===== config.mk =====
export PLATFORM = ihp-sg13g2
export DESIGN_NAME = pwm_duty_ramp_ctrl
export DESIGN_NICKNAME = d
export VERILOG_FILES = /design/src/rtl/pwm_duty_ramp_ctrl.sv
export SDC_FILE = /design/constraint.sdc
export NUM_CORES = 1
export LEC_CHECK = 0
export ABC_AREA = 1
export BUFFER_PORTS_ARGS = -buffer_cell sg13g2_buf_2
export CELL_PAD_IN_SITES_DETAIL_PLACEMENT = 1
export CELL_PAD_IN_SITES_GLOBAL_PLACEMENT = 1
export CORE_MARGIN = 30
export CORE_UTILIZATION = 41
export DETAILED_ROUTE_END_ITERATION = 6
export GPL_TIMING_DRIVEN = 0
export PLACE_DENSITY = 0.81
export SKIP_CTS_REPAIR_TIMING = 1
export SLEW_MARGIN = 20
export SYNTH_ARGS = -nofsm -noshare
export SYNTH_HDL_FRONTEND = slang
export SYNTH_SLANG_ARGS = --single-unit

===== constraint.sdc =====
create_clock -name clk -period 2 [get_ports clk]
set_input_delay 0 -clock clk [delete_from_list [all_inputs] [get_ports clk]]
set_output_delay 0 -clock clk [all_outputs]
set_load 0.01 [all_outputs]

===== src/rtl/pwm_duty_ramp_ctrl.sv =====
// Duty-cycle ramp sequencer feeding a free-running PWM counter; steps only on period boundaries.
// Optional abort input and logic enabled with `define PWM_RAMP_ABORT_EN.
module pwm_duty_ramp_ctrl #(
  parameter int RESOLUTION = 8,
  parameter int HOLD_W     = 8
) (
  input  logic                  clk,
  input  logic                  reset_n,
`ifdef PWM_RAMP_ABORT_EN
  input  logic                  abort,
`endif
  input  logic                  period_done,
  input  logic                  cmd_valid,
  output logic                  cmd_ready,
  input  logic [RESOLUTION-1:0] cmd_target,
  input  logic [RESOLUTION-1:0] cmd_step,
  input  logic [HOLD_W-1:0]     cmd_hold,
  output logic [RESOLUTION-1:0] dutyval,
  output logic                  busy,
  output logic                  ramp_done,
  output logic                  dbg_state
);

  typedef enum logic {IDLE = 1'b0, RAMP = 1'b1} state_t;

  state_t                state;
  logic [RESOLUTION-1:0] target_q;
  logic [RESOLUTION-1:0] step_q;
  logic [HOLD_W-1:0]     hold_q;
  logic [HOLD_W-1:0]     period_cnt;

  logic                  going_up;
  logic [RESOLUTION:0]   distance;
  logic [RESOLUTION-1:0] next_duty;

  // Handshake: a command transfers on the rising edge where cmd_valid && cmd_ready;
  // cmd_ready is high only in IDLE, and cmd_valid seen in RAMP simply waits.
  assign cmd_ready = (state == IDLE);
  assign busy      = (state == RAMP);
  assign dbg_state = state;

  // Distance computed one bit wider so neither direction can wrap or overshoot.
  always_comb begin
    going_up  = (target_q > dutyval);
    distance  = going_up ? ({1'b0, target_q} - {1'b0, dutyval})
                         : ({1'b0, dutyval} - {1'b0, target_q});
    next_duty = target_q;
    if (distance > {1'b0, step_q}) begin
      next_duty = going_up ? (dutyval + step_q) : (dutyval - step_q);
    end
  end

  always_ff @(posedge clk or negedge reset_n) begin
    if (!reset_n) begin
      state      <= IDLE;
      dutyval    <= '0;
      target_q   <= '0;
      step_q     <= '0;
      hold_q     <= '0;
      period_cnt <= '0;
      ramp_done  <= 1'b0;
    end else begin
      ramp_done <= 1'b0;
      case (state)
        IDLE: begin
          if (cmd_valid) begin
            target_q   <= cmd_target;
            step_q     <= (cmd_step == '0) ? RESOLUTION'(1) : cmd_step;
            hold_q     <= cmd_hold;
            period_cnt <= '0;
            if (cmd_target != dutyval) begin
              state <= RAMP;
            end else begin
              ramp_done <= 1'b1;
            end
          end
        end
        RAMP: begin
`ifdef PWM_RAMP_ABORT_EN
          if (abort) begin
            state      <= IDLE;
            period_cnt <= '0;
          end else
`endif
          if (period_done) begin
            if (period_cnt == hold_q) begin
              period_cnt <= '0;
              dutyval    <= next_duty;
              if (next_duty == target_q) begin
                state     <= IDLE;
                ramp_done <= 1'b1;
              end
            end else begin
              period_cnt <= period_cnt + 1'b1;
            end
          end
        end
        default: state <= IDLE;
      endcase
    end
  end

endmodule

===== ihp-sg13g2_excerpts/config.mk =====
# From ihp-sg13g2/config.mk (excerpt)
# The design's config.mk overrides what is set with ?=.
export DONT_USE_CELLS += \
sg13g2_lgcp_1 \
sg13g2_sighold \
sg13g2_slgcp_1 \
sg13g2_dfrbp_2
export IO_PLACER_V ?= Metal2
export IO_PLACER_H ?= Metal3
export CORE_MARGIN ?= 17.5
export PLACE_DENSITY ?= 0.65
export MIN_ROUTING_LAYER    ?= Metal2
export MAX_ROUTING_LAYER    ?= Metal5

===== ihp-sg13g2_excerpts/tech.lef =====
# From ihp-sg13g2/lef/sg13g2_tech.lef (excerpt)
LAYER Metal2
  TYPE ROUTING ;
  DIRECTION VERTICAL ;
  PITCH 0.48 ;
  WIDTH 0.20 ;
END Metal2
LAYER Metal3
  TYPE ROUTING ;
  DIRECTION HORIZONTAL ;
  PITCH 0.42 ;
  WIDTH 0.20 ;
END Metal3
LAYER Metal4
  TYPE ROUTING ;
  DIRECTION VERTICAL ;
  PITCH 0.48 ;
  WIDTH 0.20 ;
END Metal4
LAYER Metal5
  TYPE ROUTING ;
  DIRECTION HORIZONTAL ;
  PITCH 0.42 ;
  WIDTH 0.20 ;
END Metal5
# From ihp-sg13g2/lef/sg13g2_stdcell.lef (excerpt)
SITE CoreSite
  CLASS CORE ;
  SIZE 0.48 BY 3.78 ;
END CoreSite

===== ihp-sg13g2_excerpts/setRC.tcl =====
# From ihp-sg13g2/setRC.tcl (excerpt)
# Resistance in kohm and capacitance in pF, per um of wire. Final timing uses extracted values instead.
set_layer_rc -layer Metal2 -resistance 2.53519E-03 -capacitance 1.69121E-04
set_layer_rc -layer Metal3 -resistance 1.54329E-03 -capacitance 1.82832E-04
set_layer_rc -layer Metal4 -resistance 6.31424E-04 -capacitance 1.66454E-04
set_layer_rc -layer Metal5 -resistance 6.84051E-04 -capacitance 8.57431E-05
set_wire_rc -signal -resistance 2.07259E-03 -capacitance 1.73072E-04
set_wire_rc -clock -resistance 2.48603E-03 -capacitance 1.44812E-04

===== ihp-sg13g2_excerpts/cells.lib =====
/* An excerpt, not the whole library; the values are those that the flow read. Cells: for some kinds
   of gate, the type with the most instances after synthesis of the first run. Some cells of the
   worst setup path after layout of the first run are included. Some of that path's arcs have their
   delay table, in full. Other cells, attributes and tables are omitted. */
/* ihp-sg13g2/lib/sg13g2_stdcell_typ_1p20V_25C.lib */
library (sg13g2_stdcell_typ_1p20V_25C) {
  delay_model : table_lookup;
  capacitive_load_unit (1,pf);
  leakage_power_unit : "1pW";
  time_unit : "1ns";
  voltage_unit : "1V";
  input_threshold_pct_fall : 50;
  input_threshold_pct_rise : 50;
  nom_temperature : 25;
  nom_voltage : 1.2;
  output_threshold_pct_fall : 50;
  output_threshold_pct_rise : 50;
  slew_lower_threshold_pct_fall : 20;
  slew_lower_threshold_pct_rise : 20;
  slew_upper_threshold_pct_fall : 80;
  slew_upper_threshold_pct_rise : 80;
  operating_conditions (sg13g2_stdcell_typ_1p20V_25C) {
    process : 1;
    temperature : 25;
    voltage : 1.2;
  }
  lu_table_template (TIMING_DELAY_7x7ds1) {
    variable_1 : input_net_transition;
    variable_2 : total_output_net_capacitance;
  }
  cell (sg13g2_a21oi_1) {
    area : 9.072;
    cell_leakage_power : 114.477;
    pin (Y) {
      direction : "output";
      function : "!((A1*A2)+B1)";
      max_capacitance : 0.3;
    }
    pin (A1) {
      direction : "input";
      capacitance : 0.00301392;
      rise_capacitance : 0.00298592;
      fall_capacitance : 0.00304192;
    }
    pin (A2) {
      direction : "input";
      capacitance : 0.00304949;
      rise_capacitance : 0.00309582;
      fall_capacitance : 0.00300316;
    }
    pin (B1) {
      direction : "input";
      capacitance : 0.00287829;
      rise_capacitance : 0.0029488;
      fall_capacitance : 0.00280779;
    }
  }
  cell (sg13g2_buf_16) {
    area : 45.36;
    pin (X) {
      direction : "output";
      function : "A";
      max_capacitance : 4.8;
      timing () {
        related_pin : "A";
        timing_sense : positive_unate;
        timing_type : combinational;
        cell_fall (TIMING_DELAY_7x7ds1) {
          index_1 ("0.0186, 0.0966, 0.174, 0.3294, 0.6408, 1.263, 2.5074");
          index_2 ("0.001, 0.3744, 0.624, 1.0368, 1.728, 2.88, 4.8");
          values ( \
            "0.0631229, 0.12956, 0.165312, 0.223308, 0.320019, 0.480939, 0.749005", \
            "0.100157, 0.167888, 0.203552, 0.261638, 0.358405, 0.519348, 0.78702", \
            "0.124746, 0.194519, 0.230303, 0.288416, 0.385101, 0.546034, 0.813954", \
            "0.160312, 0.234926, 0.270804, 0.328902, 0.425571, 0.586231, 0.854067", \
            "0.208986, 0.292811, 0.329244, 0.386726, 0.482565, 0.643289, 0.910704", \
            "0.26891, 0.367907, 0.406347, 0.464199, 0.560185, 0.719694, 0.985989", \
            "0.346639, 0.465055, 0.50836, 0.569306, 0.66554, 0.826143, 1.0922" \
          );
        }
      }
    }
    pin (A) {
      direction : "input";
      capacitance : 0.0170499;
      rise_capacitance : 0.0173358;
      fall_capacitance : 0.016764;
    }
  }
  cell (sg13g2_dfrbpq_1) {
    area : 48.9888;
    cell_leakage_power : 510.516;
    pin (Q) {
      direction : "output";
      function : "IQ";
      max_capacitance : 0.3;
    }
    pin (CLK) {
      direction : "input";
      capacitance : 0.00276968;
      rise_capacitance : 0.00296935;
      fall_capacitance : 0.00253673;
    }
    pin (D) {
      direction : "input";
      capacitance : 0.00141962;
      rise_capacitance : 0.00140953;
      fall_capacitance : 0.00142972;
    }
    pin (RESET_B) {
      direction : "input";
      capacitance : 0.00508666;
      rise_capacitance : 0.00509659;
      fall_capacitance : 0.00507838;
    }
    ff (IQ,IQN) {
      clear : "RESET_B'";
      clocked_on : "CLK";
      next_state : "D";
    }
  }
  cell (sg13g2_inv_1) {
    area : 5.4432;
    cell_leakage_power : 63.0032;
    pin (Y) {
      direction : "output";
      function : "!(A)";
      max_capacitance : 0.3;
    }
    pin (A) {
      direction : "input";
      capacitance : 0.00286745;
      rise_capacitance : 0.0029192;
      fall_capacitance : 0.00281571;
    }
  }
  cell (sg13g2_nand2_1) {
    area : 7.2576;
    cell_leakage_power : 81.2456;
    pin (Y) {
      direction : "output";
      function : "!(A*B)";
      max_capacitance : 0.3;
      timing () {
        related_pin : "A";
        timing_sense : negative_unate;
        timing_type : combinational;
        cell_rise (TIMING_DELAY_7x7ds1) {
          index_1 ("0.0186, 0.0966, 0.174, 0.3294, 0.6408, 1.263, 2.5074");
          index_2 ("0.001, 0.0234, 0.039, 0.0648, 0.108, 0.18, 0.3");
          values ( \
            "0.022718, 0.0868603, 0.130096, 0.20142, 0.320847, 0.520133, 0.85146", \
            "0.0437056, 0.129513, 0.174291, 0.246105, 0.365471, 0.565524, 0.89649", \
            "0.0541793, 0.163308, 0.213434, 0.287968, 0.407899, 0.606988, 0.938816", \
            "0.0673349, 0.215685, 0.278617, 0.36541, 0.493274, 0.695091, 1.0268", \
            "0.0822709, 0.29173, 0.37664, 0.49014, 0.644312, 0.865312, 1.20561", \
            "0.0964593, 0.388683, 0.511224, 0.665425, 0.871485, 1.1448, 1.53076", \
            "0.10454, 0.507495, 0.681373, 0.905076, 1.19194, 1.56387, 2.05647" \
          );
        }
      }
    }
    pin (A) {
      direction : "input";
      capacitance : 0.00288593;
      rise_capacitance : 0.00292764;
      fall_capacitance : 0.00284422;
    }
    pin (B) {
      direction : "input";
      capacitance : 0.00297812;
      rise_capacitance : 0.00309603;
      fall_capacitance : 0.0028602;
    }
  }
  cell (sg13g2_nor2_1) {
    area : 7.2576;
    cell_leakage_power : 82.9235;
    pin (Y) {
      direction : "output";
      function : "!(A+B)";
      max_capacitance : 0.3;
    }
    pin (A) {
      direction : "input";
      capacitance : 0.00304068;
      rise_capacitance : 0.00301218;
      fall_capacitance : 0.00306918;
    }
    pin (B) {
      direction : "input";
      capacitance : 0.00291906;
      rise_capacitance : 0.00299277;
      fall_capacitance : 0.00284534;
    }
  }
  cell (sg13g2_xnor2_1) {
    area : 14.5152;
    pin (Y) {
      direction : "output";
      function : "!(A^B)";
      max_capacitance : 0.3;
      timing () {
        related_pin : "B";
        timing_sense : non_unate;
        timing_type : combinational;
        cell_rise (TIMING_DELAY_7x7ds1) {
          index_1 ("0.0186, 0.0966, 0.174, 0.3294, 0.6408, 1.263, 2.5074");
          index_2 ("0.001, 0.0234, 0.039, 0.0648, 0.108, 0.18, 0.3");
          values ( \
            "0.04714, 0.18021, 0.270233, 0.418857, 0.667403, 1.08137, 1.77114", \
            "0.0754391, 0.216223, 0.306536, 0.455278, 0.70431, 1.11826, 1.80917", \
            "0.0931871, 0.250497, 0.341779, 0.490536, 0.739384, 1.15429, 1.84316", \
            "0.117208, 0.310498, 0.410206, 0.56315, 0.812356, 1.22616, 1.91621", \
            "0.149833, 0.402467, 0.524303, 0.697577, 0.959387, 1.37655, 2.06584", \
            "0.191337, 0.52849, 0.685582, 0.903255, 1.20989, 1.66133, 2.36013", \
            "0.243792, 0.692733, 0.905899, 1.19166, 1.58563, 2.13011, 2.91259" \
          );
        }
      }
    }
    pin (A) {
      direction : "input";
      capacitance : 0.00562179;
      rise_capacitance : 0.00565498;
      fall_capacitance : 0.0055886;
    }
    pin (B) {
      direction : "input";
      capacitance : 0.00508831;
      rise_capacitance : 0.00510961;
      fall_capacitance : 0.00506701;
    }
  }
}

# == Use of the excerpt's cells after synthesis of the first run ==
# synth_cell_usage
cell_type,n,total_area_um2
nand2_1,58,420.9
dfrbpq_1,42,2057.5
inv_1,39,212.3
nor2_1,36,261.3
a21oi_1,28,254.0
xnor2_1,20,290.3
other types (21),146,1602.0
all cells,369,5098.4

# == Worst setup path after layout of the first run, arc by arc ==
# Loads are pin plus wire capacitance. Wire resistance can move a delay away from a plain table lookup.
# layout_launch
path_kind,register -> register
launch_clock_arrival_ns,0.2328
# layout_path_arcs
cell_type,arc,edges,input_wire_delay_ns,input_transition_ns,output_load_pF,arc_delay_ns,t_out_ns
dfrbpq_2,CLK to Q,rise to rise,0.0000,0.0524,0.0218,0.2162,0.4491
xnor2_1,B to Y,rise to rise,0.0001,0.0562,0.0132,0.1350,0.5842
nand3_1,C to Y,rise to fall,0.0002,0.1363,0.0073,0.1325,0.7169
nand2_2,A to Y,fall to rise,0.0001,0.0903,0.0114,0.0574,0.7744
nand2_2,B to Y,rise to fall,0.0001,0.0448,0.0081,0.0577,0.8322
nand2_2,A to Y,fall to rise,0.0001,0.0494,0.0119,0.0457,0.8780
nand2_2,A to Y,rise to fall,0.0002,0.0462,0.0062,0.0474,0.9255
nand2_2,A to Y,fall to rise,0.0000,0.0350,0.0228,0.0582,0.9838
nand2_2,B to Y,rise to fall,0.0003,0.0675,0.0135,0.0780,1.0621
buf_8,A to X,fall to fall,0.0000,0.0590,0.0459,0.0981,1.1602
buf_1,A to X,fall to fall,0.0005,0.0326,0.0088,0.0780,1.2386
nand2_1,A to Y,fall to rise,0.0001,0.0365,0.0040,0.0368,1.2755
o21ai_1,B1 to Y,rise to fall,0.0000,0.0372,0.0132,0.0896,1.3652
a221oi_1,B2 to Y,fall to rise,0.0001,0.0943,0.0078,0.1968,1.5620
xor2_1,A to X,rise to rise,0.0001,0.1637,0.0088,0.1763,1.7384
nand2b_1,A_N to Y,rise to rise,0.0001,0.1065,0.0036,0.0958,1.8343
nand3_1,C to Y,rise to fall,0.0000,0.0373,0.0078,0.1047,1.9390
nand2_2,A to Y,fall to rise,0.0001,0.0904,0.0147,0.0639,2.0030
nand2_2,A to Y,rise to fall,0.0002,0.0512,0.0216,0.0856,2.0889
buf_8,A to X,fall to fall,0.0002,0.0859,0.0292,0.1051,2.1942
buf_16,A to X,fall to fall,0.0003,0.0280,0.0494,0.0759,2.2704
nand2_2,A to Y,fall to rise,0.0014,0.0250,0.0043,0.0269,2.2987
nand3_1,A to Y,rise to fall,0.0000,0.0307,0.0059,0.0782,2.3769
o21ai_1,B1 to Y,fall to rise,0.0001,0.0851,0.0051,0.0636,2.4406
# layout_capture
arrival_time_ns,2.4407
required_ns,2.0912
setup_slack_ns,-0.3495

==> reports/qor.yml, run 1 <==
drive_gt1_share_pct: 22.3
numCtsBuffers: 9
antenna_found_initial: 0
grt_use_total_pct: 5.77
io_pins: 40
dieArea_um2: 29400
grt_pass1_wl_um: 19000
syn-instance-count: 369
place_congestion: 0.500
cp_slowest_cell: "dfrbpq_2"
slew_headroom_pct: 89.3
fp.dieW_um: 172
wl_um: 14300
clock_latency_ps: 230
cts.htree.levels: 3
hold_viol: 0
yosysWarnings: 1
dr.pass1.iters: 4
cpPeakStageDelay_ps: 220
rows: 29
core_um2: 12200
clockBufferDepth: 2
cts.clk_slew.worst_paths_ps: 50
tapCellCount: 0
crit_fanout: 8
fillers: 877
reg2reg_slack_ps: -350
worst-setup-path-type: "reg2reg"
syn-mean-instance-area_um2: 13.8
io_buffers: 39
cts_sinks: 42
final_cells: 497
place_ws_ps: -842
worst_pin_slew_ps: 269
grt_pass1_vias: 2891
vias: 3032
multiInputGateArea_um2: 2830
dr.first_iter.drc_count: 192
maxCapViolCount: 0
dp.cells: 423
wl_per_cell_um: 28.7
grt_overflow: 0
setup_slack_ps: -350
cp_common_cell: "nand2_2"
ys_ff_latch: 42
status: "finished, violations left"
period_needed_ps: 2350
synth_cell_types: 27
area_delta_synth_final_pct: 29.4
start_kind: "flip-flop"
slew_viol_final: 0
nets: 521
cts_tree: "done"
remaining_drc_errors: 0
setup-tns-final_ps: -2880
syn_nets: 397
die_y_um: 172
synth.cell_area_um2: 5100
end_kind: "flip-flop"
setup_viol: 10
postRouteAntennaNets: 0
final_common_cell: "buf_1"
n_antenna_cell: 0
max_freq_mhz: 426
layout_common_cells: "buf_1 (51), nand2_1 (46), inv_1 (40)"
violations: "setup timing"
cp_cell_sequence: "xnor2_1, nand3_1, nand2_2, nand2_2, nand2_2, nand2_2, nand2_2, nand2_2, buf_8, buf_1, nand2_1, o21ai_1, a221oi_1, xor2_1, nand2b_1, nand3_1, nand2_2, nand2_2, buf_8, buf_16, nand2_2, nand3_1, o21ai_1"
dpl.hpwl_um: 10100
ys_dominant_reg_cell: "dfrbpq_1"
finClkSkew_ps: 8.97
drv_fanout: 0
ys_seq_area_share_pct: 40.4
start_util_pct: 41.9
fin_crit_sh_pct: 117
vias_per_cell: 6.10
min_path_type: "in2reg"
fin_util_pct: 54.3
cp.arrival_ps: 2440
clock-root-buffer: "buf_4"
rsz0062_at_grt: "true"
grt_max_degree: 9
regArea_um2: 2080
crit_required_ps: 2090
## area by class of cell
class | count | area share, %
Buffer | 7 | 1.02
Clock buffer | 9 | 1.98
Clock inverter | 6 | 0.495
Inverter | 43 | 3.91
Multi-Input combinational cell | 277 | 42.9
Sequential cell | 42 | 31.5
Timing Repair Buffer | 113 | 18.2
## Yosys cell counts, types with 2 or more instances
library cell | count | area share, %
o21ai_1 | 26 | 4.6
xnor2_1 | 20 | 5.7
nor2_2 | 3 | 0.64
nand3_1 | 20 | 3.6
a22oi_1 | 3 | 0.64
nor4_1 | 4 | 0.85
or2_1 | 3 | 0.53
nor3_1 | 4 | 0.71
and2_1 | 2 | 0.36
nand2_2 | 12 | 2.6
dfrbpq_1 | 42 | 40
inv_2 | 3 | 0.43
nand2_1 | 58 | 8.3
nor2b_1 | 6 | 1.1
a21oi_1 | 28 | 5.0
a21o_1 | 2 | 0.50
nor2_1 | 36 | 5.1
buf_1 | 6 | 0.85
nand2b_1 | 9 | 1.6
inv_1 | 39 | 4.2
xor2_1 | 20 | 5.7
nand4_1 | 7 | 1.5
mux2_1 | 12 | 4.3
## routing by layer
layer | vias to the layer above | routed length, µm | GRT usage, %
Metal5 | - | 3 | 0
Metal4 | 2 | 882 | 0.231
Metal3 | 120 | 5460 | 9.05
Metal2 | 1421 | 7910 | 14.4
Metal1 | 1489 | - | -
## stage by stage
step / hold slack, ps / cell area, µm²
2_1_floorplan: 97.0 / 5100
3_3_place_gp: 193 / 5450
3_5_place_dp: 194 / 5560
4_1_cts: -52.0 / 5720
5_1_grt: 86.8 / 6600
6_report: 64.5 / 6600
## registers in the layout, summed over array words and instances (netlist names)
name and flops:
target_q 8, ramp_done 1, busy 1, period_cnt 8
dutyval 8, hold_q 8, step_q 8
## worst max-delay path, delay by kind of cell (launching register included)
family	cells	cell delay, ps
buf+inv	4	370
compound gates	3	350
flops	1	220
xor+xnor	2	320
simple gates	14	990
## path summary, 6_finish.rpt
kind / from / endpoint / depth (start not counted)
max: dutyval[2]$_DFFE_PN0P_ / dutyval[4]$_DFFE_PN0P_ / 23
max in group asynchronous: reset_n / hold_q[7]$_DFFE_PN0P_ / 4
min reg2reg: target_q[0]$_DFFE_PN0P_ / dutyval[0]$_DFFE_PN0P_ / 2
min: period_done / period_cnt[3]$_DFFE_PN0P_ / 5
max reg2reg: dutyval[2]$_DFFE_PN0P_ / dutyval[4]$_DFFE_PN0P_ / 23
min in group asynchronous: reset_n / target_q[3]$_DFFE_PN0P_ / 2
## cell families after synthesis
family                 share of synthesized area (%)
multiplexers                                    4.27
XOR/XNOR                                        11.4
flip-flops                                      40.4
AND/OR/NAND/NOR                                 27.0
AO/OA/AOI/OAI                                   11.0
buffers and inverters                           5.94
Power of run 1 is left out: the tool's default activity adds up to more than one toggle a clock period on the data nets, which glitch-free logic cannot reach.
==> inputs of run 2 (changes only) <==
--- a/config.mk
+++ b/config.mk
@@ -9,6 +9,7 @@
 export BUFFER_PORTS_ARGS = -buffer_cell sg13g2_buf_2
 export CELL_PAD_IN_SITES_DETAIL_PLACEMENT = 1
 export CELL_PAD_IN_SITES_GLOBAL_PLACEMENT = 1
+export CORE_ASPECT_RATIO = 1.5
 export CORE_MARGIN = 30
 export CORE_UTILIZATION = 41
 export DETAILED_ROUTE_END_ITERATION = 6
==> reports/qor.yml, run 2 (synthesis results as in run 1) <==
dpl.hpwl_um: 10200  # +1.7%
drive_gt1_share_pct: 21.2  # -1.1 points
finClkSkew_ps: 5.94  # -3.03 ps
vias: 2913  # -3.9%
vias_per_cell: 5.88  # -3.5%
postRouteAntennaNets: 0  # unchanged
hold_path_depth: 5  # unchanged
slew_headroom_pct: 89.2  # about the same
n_antenna_cell: 0  # unchanged
dieArea_um2: 29700  # +0.94%
reg2reg_slack_ps: -370  # -20 ps
layout_common_cells: "buf_1 (48), nand2_1 (47), inv_1 (43)"
dr.pass1.iters: 4  # unchanged
core_um2: 12300  # +1.6%
setup_slack_ps: -366  # -16.3 ps
area_delta_synth_final_pct: 28.8
fillers: 906  # +3.3%
period_needed_ps: 2370  # +16.3 ps
wl_per_cell_um: 27.0  # -6.0%
grt_pass1_wl_um: 18900  # -0.53%
cts.clk_slew.worst_paths_ps: 50  # about the same
end_kind: "flip-flop"
fp.dieW_um: 151  # -12%
max_freq_mhz: 423  # -0.69%
cp.arrival_ps: 2460  # +20 ps
rows: 36  # +24%
tapCellCount: 0  # unchanged
drv_fanout: 0  # unchanged
slew_viol_final: 0  # unchanged
remaining_drc_errors: 0  # unchanged
crit_fanout: 8  # unchanged
cts.htree.levels: 3  # unchanged
min_to: "period_cnt[3]$_DFFE_PN0P_"
min_path_type: "in2reg"
place_ws_ps: -712  # +130 ps
worst_pin_slew_ps: 271  # +2.09 ps
grt_overflow: 0  # unchanged
clock_latency_ps: 240  # about the same
start_kind: "flip-flop"
clock-root-buffer: "buf_4"
clockBufferDepth: 2  # unchanged
grt_use_total_pct: 5.91  # +0.13 points
cts_tree: "done"
final_common_cell: "buf_1"
worst-setup-path-type: "reg2reg"
cts_sinks: 42  # unchanged
rsz0062_at_grt: "true"
grt_pass1_vias: 2721  # -5.9%
die_y_um: 197  # +15%
status: "finished, violations left"
nets: 519  # -0.38%
numCtsBuffers: 9  # unchanged
worstHoldStart: "period_done"
dr.first_iter.drc_count: 141  # -27%
hold_ws_ps: 60.4  # -4.06 ps
antenna_found_initial: 0  # unchanged
rr_startpoint: "dutyval[5]$_DFFE_PN0P_"
timing.rr.end: "dutyval[2]$_DFFE_PN0P_"
violations: "setup timing"
r2r.worst_path.cells: 25  # +8.7%
place_congestion: 0.513  # +2.6%
start_util_pct: 41.3  # -0.65 points
crit_required_ps: 2100  # about the same
setup_viol: 10  # unchanged
maxCapViolCount: 0  # unchanged
io_buffers: 39  # unchanged
hold_viol: 0  # unchanged
fin_crit_sh_pct: 118  # +0.82 points
wl_um: 13300  # -6.4%
grt_max_degree: 9  # unchanged
io_pins: 40  # unchanged
run 2: cell types whose count changed in the layout (fill, tap and decap cells not counted), sizes merged:
| cell | change |
|---|---|
| dlygate4sd3 | -1 |
| buf | -1 |
run 2: layer usage:
metal   wire, µm  part of all wire, %  GRT usage (%)  vias to the layer above
Metal1         -                    -              -                     1485
Metal4       485                  3.6          0.244                        0
Metal3      4960                   37           8.14                       57
Metal5         0                    0              0                        -
Metal2      7900                   59           16.0                     1371
run 2: stage by stage:
step	instance area [µm²]	cells	util, %	setup TNS [ps]
final	6570	495	53.2	-2980
after global routing	6570	495	53.2	-4740
after CTS	5720	438	46.4	-6320
after detailed placement	5560	423	45.0	-6020
after global placement	5450	408	44.2	-3830
after floorplan	5100	369	-	0
run 2: worst max-delay path, stage by stage (launching register included):
cell      delay [ps]
dfrbpq_2         200
inv_2             50
nor2_1            60
inv_1             50
nand2_2           60
inv_2             40
nand2b_2          60
nor2_2            90
nand4_1          190
nand2_2          100
buf_8             90
buf_1             80
buf_1             80
o21ai_1           70
xnor2_1          130
a21oi_2           80
a21oi_2           70
o21ai_1          110
nand3_1          110
nand2_2           50
nand2_2           90
buf_8            100
buf_16            80
nand2_1           30
nand3_1           70
o21ai_1           60
run 2: area by class of cell:
| cell class | instances | area [µm²] | area share, % |
|---|---|---|---|
| clock buffer | 9 | 131 | 1.99 |
| multi-input combinational | 277 | 2820 | 43.0 |
| sequential | 42 | 2080 | 31.6 |
| buffer | 7 | 67.1 | 1.02 |
| clock inverter | 6 | 32.7 | 0.497 |
| inverter | 43 | 249 | 3.78 |
| timing repair buffer | 111 | 1190 | 18.1 |
run 2: worst max path at each step:
stage / startpoint / to / slack, ps
2_1_floorplan: dutyval[1]$_DFFE_PN0P_ / dutyval[1]$_DFFE_PN0P_ / 4
3_3_place_gp: dutyval[2]$_DFFE_PN0P_ / dutyval[2]$_DFFE_PN0P_ / -420
3_5_place_dp: dutyval[1]$_DFFE_PN0P_ / dutyval[2]$_DFFE_PN0P_ / -710
4_1_cts: dutyval[1]$_DFFE_PN0P_ / dutyval[2]$_DFFE_PN0P_ / -740
5_1_grt: target_q[2]$_DFFE_PN0P_ / dutyval[4]$_DFFE_PN0P_ / -540
6_report: dutyval[5]$_DFFE_PN0P_ / dutyval[2]$_DFFE_PN0P_ / -370
Power of run 2 is left out for the same reason.
